$ cat config.mk
export PLATFORM = ihp-sg13g2
export DESIGN_NAME = rf_write_arbiter
export DESIGN_NICKNAME = d
export VERILOG_FILES = /design/src/rtl/rf_write_arbiter.sv
export SDC_FILE = /design/constraint.sdc
export NUM_CORES = 1
export LEC_CHECK = 0
export BUFFER_PORTS_ARGS = -buffer_cell sg13g2_buf_2
export CAP_MARGIN = 10
export CELL_PAD_IN_SITES_DETAIL_PLACEMENT = 1
export CELL_PAD_IN_SITES_GLOBAL_PLACEMENT = 2
export CORE_MARGIN = 20
export CORE_UTILIZATION = 27
export DETAILED_ROUTE_END_ITERATION = 6
export PLACE_DENSITY = 0.8
export SLEW_MARGIN = 20
export SYNTH_ARGS = -nofsm -noshare
export SYNTH_HDL_FRONTEND = slang
export SYNTH_SLANG_ARGS = --single-unit
$ cat constraint.sdc
create_clock -name clk -period 1.55 [get_ports clk]
set_clock_uncertainty 0.05 [all_clocks]
set_input_delay 0.2325 -clock clk [delete_from_list [all_inputs] [get_ports clk]]
set_output_delay 0.2325 -clock clk [all_outputs]
set_load 0.005 [all_outputs]
$ cat src/rtl/rf_write_arbiter.sv
// rf_write_arbiter: round-robin arbitration of two writeback requesters onto one register-file write port, with read forwarding and a conflict counter
module rf_write_arbiter #(
  parameter int AW = 5,
  parameter int DW = 32,
  parameter int CW = 16
) (
  input  logic          clk,
  input  logic          rst_n,
  input  logic          a_valid,
  output logic          a_ready,
  input  logic [AW-1:0] a_rd,
  input  logic [DW-1:0] a_data,
  input  logic          b_valid,
  output logic          b_ready,
  input  logic [AW-1:0] b_rd,
  input  logic [DW-1:0] b_data,
  output logic          rf_reg_write,
  output logic [AW-1:0] rf_rd,
  output logic [DW-1:0] rf_write_data,
  input  logic [AW-1:0] rs,
  input  logic [AW-1:0] rt,
  input  logic [DW-1:0] rf_data1,
  input  logic [DW-1:0] rf_data2,
  output logic [DW-1:0] fwd_data1,
  output logic [DW-1:0] fwd_data2,
  input  logic          cnt_clr,
  output logic [CW-1:0] conflict_cnt
);
  logic          r_ptr;
  logic          r_we;
  logic [AW-1:0] r_rd;
  logic [DW-1:0] r_data;
  logic [CW-1:0] r_cnt;
  logic          w_ptr_nxt;
  logic          w_xfer;
  logic [AW-1:0] w_rd;
  logic [DW-1:0] w_data;
  logic          w_both;
  // Pointer low favours A, high favours B; the loser of a contested grant gets it next time
  always_comb begin
    w_both    = a_valid && b_valid;
    a_ready   = a_valid && (!b_valid || !r_ptr);
    b_ready   = b_valid && (!a_valid || r_ptr);
    w_xfer    = a_ready || b_ready;
    w_ptr_nxt = w_xfer ? a_ready : r_ptr;
    w_rd      = a_ready ? a_rd : b_rd;
    w_data    = a_ready ? a_data : b_data;
  end
  // Priority pointer state register
  always_ff @(posedge clk or negedge rst_n) begin
    if (!rst_n) r_ptr <= 1'b0;
    else        r_ptr <= w_ptr_nxt;
  end
  // Register the granted write; r0 writes are consumed but never committed
  always_ff @(posedge clk or negedge rst_n) begin
    if (!rst_n) begin
      r_we   <= 1'b0;
      r_rd   <= '0;
      r_data <= '0;
    end else begin
      r_we <= w_xfer && (w_rd != '0);
      if (w_xfer) begin
        r_rd   <= w_rd;
        r_data <= w_data;
      end
    end
  end
  // Saturating count of cycles where both requesters compete; clear wins
  always_ff @(posedge clk or negedge rst_n) begin
    if (!rst_n)                          r_cnt <= '0;
    else if (cnt_clr)                    r_cnt <= '0;
    else if (w_both && r_cnt != {CW{1'b1}}) r_cnt <= r_cnt + 1'b1;
  end
  // Bypass the in-flight write to the read ports; r0 always reads zero
  always_comb begin
    fwd_data1 = (rs == '0) ? '0 : (r_we && r_rd == rs) ? r_data : rf_data1;
    fwd_data2 = (rt == '0) ? '0 : (r_we && r_rd == rt) ? r_data : rf_data2;
  end
  assign rf_reg_write  = r_we;
  assign rf_rd         = r_rd;
  assign rf_write_data = r_data;
  assign conflict_cnt  = r_cnt;
endmodule

==> flow_metrics.env, run 1 <==
export IMPL_die_w_um=213.1
export IMPL_setup_ws_ps=-91.16
export IMPL_maxSlewHeadroom_pct=85.53
export IMPL_ys_flop_type="dfrbpq_1"
export IMPL_cp_required_ps=1270
export IMPL_drt_initial_drc_count=267
export IMPL_placed_area_um2=10860
export IMPL_routedWlPerCell_um=34.04
export IMPL_netlist_cell_type_count=30
export IMPL_nWellTaps=0
export IMPL_most_common_layout_cells="288 x buf_2, 103 x nand2_1, 79 x buf_1"
export IMPL_power_density_nw_per_um2=348.8
export IMPL_diodes=0
export IMPL_cts_tree="done"
export IMPL_r2r_cells=4
export IMPL_ctsLongestPathBuffers=2
export IMPL_utilization_pct=39.94
export IMPL_die_y_um=213.1
export IMPL_final_common_cell="buf_2"
export IMPL_hold_class="input port to register"
export IMPL_finalSetupViolations=62
export IMPL_critPathCaptureType="output pin"
export IMPL_hold_viol=0
export IMPL_postRouteAntennaNets=0
export IMPL_gp_congestion=0.5867
export IMPL_rsz0062_at_grt="yes"
export IMPL_fmax_mhz=609.3
export IMPL_arrival_ps=1360
export IMPL_routed_wl_mm=31.49
export IMPL_whs_ps=155.0
export IMPL_power_leakage_nw=1091
export IMPL_antenna_found_initial=0
export IMPL_cts_root_buffer="buf_8"
export IMPL_timing_final_crit_period_ps=1641
export IMPL_worst_slew_pin_slew_ps=362.7
export IMPL_die_area_um2=45430
export IMPL_ir_worst_vdd_mv=4.250
export IMPL_status="complete, but fails checks"
export IMPL_dp_cells=885
export IMPL_violations="negative setup slack"
export IMPL_num_rows=45
export IMPL_core_area_um2=29390
export IMPL_grt_pass1_wl_mm=44.78
export IMPL_first_pass_iters=4
export IMPL_hold_buffers=0
export IMPL_numPortBuffers=272
export IMPL_grt_pass1_vias=5900
export IMPL_fin_cells=925
export IMPL_area_growth_pct=45.04
export IMPL_io_pins=273
export IMPL_final_cell_area_um2=11740
export IMPL_cts_buffers=9
export IMPL_clkTransAtPathRegs_ps=30
export IMPL_finalPower_mw=4.095
export IMPL_synth_seq_area_share_pct=33.29
export IMPL_critPathKind="register to output pin"
export IMPL_critPathMaxFanout=8
export IMPL_start_kind="register"
export IMPL_hpwl_mm=26.17
export IMPL_cts_sinks=55
export IMPL_maxCapViolations=0
export IMPL_h_tree_depth=3
export IMPL_nets=1079
export IMPL_clk_latency_ps=180
export IMPL_yosysWarnings=1
export IMPL_fill_cells=2221
export IMPL_fin_crit_sh_pct=105.9
export IMPL_min_path_cells=2
export IMPL_synthCells=572
export IMPL_netlist_area_um2=8094
export IMPL_start_util_pct=27.54
export IMPL_via_per_inst=5.998
export IMPL_gr_total_overflow=0
export IMPL_syn_avg_cell_area_um2=14.15
export IMPL_drc_errors=0
export IMPL_drive_gt1_share_pct=38.16
export IMPL_grtUsageTotal_pct=8.885
export IMPL_finalMaxSlewViolations=0
export IMPL_vias=5548
export IMPL_rrSetupSlack_ps=150
export IMPL_grt_max_degree=9
export IMPL_drv_fanout=0
export IMPL_syn_nets=725
export IMPL_ys_ff_latch=55
flip-flops by register name, indices dropped and copies added, names as in the netlist:
| name | flops |
|---|---|
| rf_write_data | 32 |
| r_ptr | 1 |
| conflict_cnt | 16 |
| rf_rd | 5 |
| rf_reg_write | 1 |
per-stage QoR:
| step | worst slack [ps] | TNS, ps |
|---|---|---|
| global placement | -79.12 | -1667 |
| detailed placement | -69.20 | -1851 |
| floorplan | 202.3 | 0 |
| global route | -188.0 | -8570 |
| CTS | -105.1 | -3551 |
| finish | -91.16 | -2432 |
timing repair:
item	4_1_cts	5_1_grt
setup buffers	18	12
pin swaps	64	18
hold endpoints to repair	0	0
endpoints found under the setup margin	64	64
gates resized for setup	32	12
per-layer routing:
metal | wire [µm] | global-route usage, % | up-vias
Metal3 | 15400 | 15.40 | 70
Metal5 | 0 | 0 | -
Metal2 | 15610 | 20.49 | 2636
Metal1 | - | - | 2842
Metal4 | 482 | 0.1870 | 0
report_power, final:
group / internal (mW) / switching, mW
clock network: 0.429 / 0.343
registers: 2.07 / 0.121
logic: 0.606 / 0.527
total: 3.10 / 0.990
final timing paths:
check / start / to
max in group asynchronous: rst_n / conflict_cnt[15]
hold / removal: cnt_clr / conflict_cnt[5]
setup / recovery: rf_rd[1] / fwd_data1[28]
setup reg to reg: conflict_cnt[0] / conflict_cnt[14]
hold reg to reg: conflict_cnt[5] / conflict_cnt[5]
min in group asynchronous: rst_n / rf_write_data[4]
cell families (layout without fill, tap and decap cells):
logic type / Yosys count / in the layout / share of synthesized area [%]
and+or+nand+nor: 270 / 270 / 30.42
AOI/OAI and AO/OA: 124 / 124 / 15.07
buffers and inverters: 77 / 430 / 11.34
DFF: 55 / 55 / 33.29
muxes: 36 / 36 / 8.071
xor gates and xnor gates: 10 / 10 / 1.794
cell usage after synthesis (6+ instances only):
cell	count	share of area [%]
buf_8	15	4.4
mux2_1	36	8.1
a22oi_1	32	4.3
inv_1	12	0.81
nand4_1	70	9.4
dfrbpq_1	55	33
and2_1	10	1.1
nand2b_1	8	0.90
a21oi_1	10	1.1
nor2_1	13	1.2
buf_1	41	3.7
nor3_1	10	1.1
xor2_1	8	1.4
a221oi_1	6	1.1
nand3_1	36	4.0
o21ai_1	75	8.4
nand2_1	103	9.2
critical path, cell delays in order, from the launching register on:
cell      delay (ps)
dfrbpq_2         200
xor2_1           110
nor4_2           230
buf_8            150
buf_16            80
buf_16            70
nand4_1          160
o21ai_1           80
buf_2            100
area by class of cell:
cell class | instances | area [µm²] | area share (%)
Clock buffer | 9 | 212.3 | 1.808
Timing Repair Buffer | 408 | 4264 | 36.32
Sequential cell | 55 | 2703 | 23.03
Multi-Input combinational cell | 440 | 4489 | 38.24
Inverter | 12 | 65.32 | 0.5564
Clock inverter | 1 | 5.443 | 0.04637
Note: power is estimated with default switching activity, not from simulation.
==> run 2: changes to the inputs <==
--- a/constraint.sdc
+++ b/constraint.sdc
@@ -3,3 +3,3 @@
 set_input_delay 0.2325 -clock clk [delete_from_list [all_inputs] [get_ports clk]]
 set_output_delay 0.2325 -clock clk [all_outputs]
-set_load 0.005 [all_outputs]
+set_load 0.01 [all_outputs]
==> run 2 against run 1 <==
Compared with the run above:
- non-clock buffer count decreased by 2
- the flow still finishes with violations (negative setup slack)
- global-route usage barely moved
- sequential power about the same
- die area did not move
- cell count shrank 0.22%
- largest cell class unchanged
- combinational power about the same
- critical endpoint is now fwd_data1[21]
- total power increased by 0.48%
- worst hold slack better by 21 ps
- worst setup slack better by 44 ps
- design area down 1.9%
- first-iteration DRC count down 1.1%
==> flow_metrics.env, run 2 (same netlist as run 1, synthesis figures left out) <==
export IMPL_status="complete, but fails checks"
export IMPL_violations="negative setup slack"
export IMPL_grtUsageTotal_pct=8.846
export IMPL_start_util_pct=27.54
export IMPL_vias=5531
export IMPL_seqCellArea_um2=2703
export IMPL_power_density_nw_per_um2=357.1
export IMPL_drt_initial_drc_count=264
export IMPL_core_area_um2=29390
export IMPL_hold_viol=0
export IMPL_worstHoldEndpoint="rf_write_data[29]"
export IMPL_routed_wl_mm=31.51
export IMPL_hold_class="input port to register"
export IMPL_largest_reg_flops=32
export IMPL_critPathKind="register to output pin"
export IMPL_cts_root_buffer="buf_8"
export IMPL_holdCritStartpoint="b_data[29]"
export IMPL_power_leakage_nw=1102
export IMPL_wl_metal2_mm=15.86
export IMPL_diodes=0
export IMPL_numPortBuffers=272
export IMPL_cts_tree="done"
export IMPL_finalSetupViolations=28
export IMPL_cp_required_ps=1270
export IMPL_reg2reg_from="conflict_cnt[7]"
export IMPL_most_common_layout_cells="294 x buf_2, 103 x nand2_1, 79 x buf_1"
export IMPL_r2r_end="conflict_cnt[10]"
export IMPL_hpwl_mm=26.44
export IMPL_start_kind="register"
export IMPL_rsz0062_at_grt="yes"
export IMPL_fin_crit_sh_pct=103.1
export IMPL_num_rows=45
export IMPL_nets=1077
export IMPL_critPathCaptureType="output pin"
export IMPL_die_w_um=213.1
export IMPL_io_pins=273
export IMPL_min_path_cells=3
export IMPL_routedWlPerCell_um=34.14
export IMPL_via_per_inst=5.992
export IMPL_arrival_ps=1310
export IMPL_r2r_cells=4
export IMPL_final_common_cell="buf_2"
export IMPL_multi_input_area_um2=4489
export IMPL_gp_congestion=0.5787
export IMPL_finalPower_mw=4.114
export IMPL_worst_slew_pin_slew_ps=347.1
export IMPL_ctsLongestPathBuffers=2
export IMPL_maxSlewHeadroom_pct=86.16
export IMPL_cts_sinks=55
export IMPL_utilization_pct=39.20
export IMPL_wl_metal3_mm=15.37
export IMPL_timing_final_crit_period_ps=1597
export IMPL_wl_metal4_um=279
export IMPL_area_growth_pct=42.34
export IMPL_grt_max_degree=9
export IMPL_maxCapViolations=0
export IMPL_postRouteAntennaNets=0
export IMPL_cts_buffers=9
export IMPL_grt_pass1_vias=5764
export IMPL_h_tree_depth=3
export IMPL_clkTransAtPathRegs_ps=40
export IMPL_drc_errors=0
export IMPL_gr_total_overflow=0
export IMPL_nWellTaps=0
export IMPL_grt_pass1_wl_mm=44.69
export IMPL_die_area_um2=45430
export IMPL_setup_ws_ps=-47.43
export IMPL_drive_gt1_share_pct=38.03
export IMPL_rrSetupSlack_ps=240
export IMPL_first_pass_iters=4
export IMPL_fmax_mhz=626.0
export IMPL_drv_fanout=0
export IMPL_finalMaxSlewViolations=0
export IMPL_clk_latency_ps=180
export IMPL_critPathMaxFanout=8
export IMPL_die_y_um=213.1
export IMPL_antenna_found_initial=0
export IMPL_ir_worst_vdd_mv=5.228
export IMPL_fill_cells=2222
run 2: cell types whose count changed in the layout (fill, tap and decap cells not counted), sizes merged:
| cell | previous run | this run |
|---|---|---|
| buf | 417 | 415 |
run 2: cell type report:
cell class              count  area share, %
flip-flops and latches     55          23.46
clock buffers               9          1.843
repair buffers            406          35.12
multi-input cells         440          38.96
inverters                  12         0.5669
clock inverters             1        0.04724
run 2: report_power, final:
group / switching, mW / internal (mW)
Combinational: 0.573 / 0.579
Clock: 0.354 / 0.430
Sequential: 0.111 / 2.07
run 2: repair_timing:
item,4_1_cts,5_1_grt
hold buffers,0,0
pin swaps,36,41
resized for setup,22,17
setup buffers,13,14
endpoints found under the setup margin,64,59
run 2: critical path: stages, from the launching register on:
cell and delay (ps):
dfrbpq_2 200, xor2_1 110, nor4_2 220, buf_8 140, and2_2 130, buf_8 100
buf_1 70, o21ai_1 60, buf_2 100
run 2: worst max-delay path by stage:
stage,startpoint,endpoint,slack [ps],cells after the start
finish,rf_rd[4],fwd_data1[21],-50,8
global route,rf_rd[4],fwd_data1[1],-170,7
CTS,rf_rd[3],fwd_data1[17],-60,8
detailed placement,rs[3],fwd_data1[17],-30,9
global placement,rs[3],fwd_data1[17],8,9
floorplan,rf_rd[1],fwd_data2[10],180,6
run 2: through the flow:
| stage | hold slack [ps] | instance area [µm²] | worst slack [ps] | setup TNS, ps | instances |
|---|---|---|---|---|---|
| floorplan | 260.4 | 8094 | 175.7 | 0 | 572 |
| global placement | 271.3 | 10870 | 8.024 | 0 | 888 |
| detailed placement | 265.8 | 10870 | -31.14 | -311.9 | 888 |
| CTS | 159.7 | 11300 | -60.59 | -1331 | 910 |
| global route | 172.0 | 11520 | -167.9 | -6478 | 923 |
| finish | 176.4 | 11520 | -47.43 | -945.0 | 923 |
run 2: layer usage:
layer	global-route usage, %	up-vias	share of wire, %
Metal5	0	-	0.022
Metal4	0	4	0.89
Metal3	15.08	50	49
Metal2	20.91	2641	50
Metal1	-	2836	-
==> run 3: changes to the inputs <==
Settings changed: ABC_AREA set to 1, CORE_UTILIZATION 27 to 24, PLACE_DENSITY 0.8 to 0.79.
==> run 3 against run 2 <==
Compared with the run above:
- the flow still finishes with violations (negative setup slack)
- first-iteration DRC count fell by 26%
- register-to-register slack got worse by 330 ps
- total power is 1.6% lower
- utilization up 1.5 points
- design area rose by 0.32%
- worst hold slack better by 41 ps
- clock-buffer cell count up 4
- wire length is 4.9% lower
- critical path depth is 2 higher
- clock power increased by 7.5%
- critical path type unchanged
- largest cell class is now non-clock buffers
==> flow_metrics.env, run 3 <==
export IMPL_antenna_found_initial=0
export IMPL_postRouteAntennaNets=0
export IMPL_synthCells=583
export IMPL_cp_required_ps=1270
export IMPL_fill_cells=2180
export IMPL_fin_crit_sh_pct=108.4
export IMPL_drt_initial_drc_count=196
export IMPL_syn_avg_cell_area_um2=12.08
export IMPL_netlist_cell_type_count=23
export IMPL_grtUsagemetal2_pct=19.81
export IMPL_first_pass_iters=4
export IMPL_switchingPower_mw=1.001
export IMPL_rsz0062_at_grt="yes"
export IMPL_worst_slew_pin_slew_ps=246.6
export IMPL_holdCritStartpoint="b_data[4]"
export IMPL_syn_nets=736
export IMPL_io_pins=273
export IMPL_grt_pass1_vias=5586
export IMPL_numPortBuffers=272
export IMPL_ys_flop_type="dfrbpq_1"
export IMPL_violations="negative setup slack"
export IMPL_cts_root_buffer="buf_8"
export IMPL_yosysMostFrequentCell="o21ai_1"
export IMPL_seqCellArea_um2=2707
export IMPL_dp_cells=917
export IMPL_maxSlewHeadroom_pct=90.16
export IMPL_drc_errors=0
export IMPL_drive_gt1_share_pct=41.55
export IMPL_synth_top_cells_by_area="dfrbpq_1 38%, o21ai_1 13%, a21oi_1 13%"
export IMPL_finalSetupViolations=70
export IMPL_num_rows=44
export IMPL_critPathMaxFanout=7
export IMPL_core_area_um2=28420
export IMPL_gr_total_overflow=0
export IMPL_power_density_nw_per_um2=350.2
export IMPL_reg2reg_from="conflict_cnt[1]"
export IMPL_maxCapViolations=0
export IMPL_clk_latency_ps=180
export IMPL_swShare_pct=24.73
export IMPL_status="complete, but fails checks"
export IMPL_gr_usage_metal3_pct=14.85
export IMPL_via_per_inst=5.363
export IMPL_largest_reg_flops=32
export IMPL_rrSetupSlack_ps=-90
export IMPL_area_growth_pct=64.09
export IMPL_gp_congestion=0.6089
export IMPL_netlist_area_um2=7044
export IMPL_timing_final_crit_period_ps=1680
export IMPL_fmax_mhz=595.1
export IMPL_metal4_usage_pct=0
export IMPL_critPathKind="register to output pin"
export IMPL_routed_wl_mm=29.96
export IMPL_hpwl_mm=24.86
export IMPL_cts_buffers=9
export IMPL_hold_class="input port to register"
export IMPL_finalMaxSlewViolations=0
export IMPL_gr_max_usage_layer="Metal2"
export IMPL_setup_ws_ps=-130.4
export IMPL_cts_tree="done"
export IMPL_start_kind="register"
export IMPL_r2r_end="conflict_cnt[6]"
export IMPL_p_clk_share_pct=20.9
export IMPL_min_path_cells=3
export IMPL_clkTransAtPathRegs_ps=30
export IMPL_grt_pass1_wl_mm=42.64
export IMPL_synth_area_leader_cell="dfrbpq_1"
export IMPL_worstHoldEndpoint="rf_write_data[4]"
export IMPL_die_y_um=211.3
export IMPL_yosys_top_cells_count="104 x o21ai_1, 100 x a21oi_1, 91 x inv_1, 58 x nor2_1, 55 x dfrbpq_1"
export IMPL_critPathCaptureType="output pin"
export IMPL_diodes=0
export IMPL_power_share_combinational_pct=25.4
export IMPL_setup_tns_ps=-3585
export IMPL_start_util_pct=24.78
export IMPL_final_common_cell="buf_2"
export IMPL_grtUsageTotal_pct=8.542
export IMPL_synth_top_area_share_pct=38.25
export IMPL_ctsLongestPathBuffers=2
export IMPL_r2r_cells=19
export IMPL_grt_max_degree=9
export IMPL_nWellTaps=0
export IMPL_cts_sinks=55
export IMPL_p_int_mw=3.045
export IMPL_yosysWarnings=1
export IMPL_most_common_layout_cells="288 x buf_2, 104 x o21ai_1, 88 x inv_1, 88 x buf_1, 79 x a21oi_1"
export IMPL_nets=1115
export IMPL_utilization_pct=40.67
export IMPL_vias=5175
export IMPL_routedWlPerCell_um=31.04
export IMPL_hold_viol=0
export IMPL_ir_worst_vdd_mv=6.718
export IMPL_power_leakage_nw=1036
export IMPL_die_area_um2=44650
export IMPL_h_tree_depth=3
export IMPL_finalPower_mw=4.047
export IMPL_hold_buffers=0
export IMPL_ys_ff_latch=55
export IMPL_die_w_um=211.3
export IMPL_arrival_ps=1400
export IMPL_drv_fanout=0
export IMPL_synth_seq_area_share_pct=38.25
export IMPL_fin_cells=965
export IMPL_pwr_share_seq_pct=53.8
export IMPL_whs_ps=217.5
export IMPL_multi_input_area_um2=3683
-- run 3: cells by family (layout without fill, tap and decap cells) --
family,Yosys count,after routing,synth area share [%]
muxes,2,2,0.5152
xor gates and xnor gates,5,5,1.030
AOI/OAI and AO/OA,208,208,27.02
DFF,55,55,38.25
buffers and inverters,133,515,11.70
and+or+nand+nor,180,180,21.48
-- run 3: metal layers --
layer,wire [µm],vias to the layer above
Metal5,0,-
Metal4,269,0
Metal3,14270,48
Metal2,15420,2401
Metal1,-,2726
-- run 3: cell type report --
class / count / share of cell area, %
timing repair buffer: 410 / 38.23
multi-input combinational: 395 / 31.87
sequential: 55 / 23.42
inverter: 91 / 4.349
clock buffer: 13 / 2.088
clock inverter: 1 / 0.04710
-- run 3: critical path: stages, from the launching register on --
cell and delay, ps:
dfrbpq_2 190, buf_1 80, xor2_1 110, nor3_2 100
nand4_1 130, buf_2 130, buf_16 100, buf_16 80
o21ai_1 130, a21oi_1 70, buf_2 100
-- run 3: worst max path at each step --
| stage | start | to | slack, ps | depth (start not counted) |
|---|---|---|---|---|
| 6_report | rf_rd[3] | fwd_data2[14] | -130 | 10 |
| 5_1_grt | rf_rd[3] | fwd_data2[14] | -240 | 10 |
| 4_1_cts | rf_rd[3] | fwd_data1[1] | -80 | 9 |
| 3_5_place_dp | conflict_cnt[2] | conflict_cnt[4] | -50 | 13 |
| 3_3_place_gp | rs[1] | fwd_data1[7] | 20 | 10 |
| 2_1_floorplan | conflict_cnt[0] | conflict_cnt[14] | -100 | 12 |
-- run 3: power by group through the flow --
stage	combinational, mW	sequential, mW	clock, mW
2_1_floorplan	0.324	2.19	0
3_3_place_gp	0.890	2.19	0
3_5_place_dp	0.893	2.19	0
4_1_cts	0.970	2.18	0.874
5_1_grt	1.12	2.19	0.927
6_report	1.03	2.18	0.844
-- run 3: timing repair --
| action | 4_1_cts | 5_1_grt |
|---|---|---|
| cloned | 0 | 0 |
| setup buffers | 26 | 8 |
| pin swaps | 8 | 10 |
| setup endpoints to repair | 79 | 80 |
| resized for setup | 62 | 46 |
-- run 3: stage by stage --
step | setup WS [ps] | instance area (µm²)
floorplan | -102.9 | 7049
global placement | 21.80 | 10150
detailed placement | -52.87 | 10150
CTS | -80.93 | 11050
global route | -243.9 | 11560
finish | -130.4 | 11560
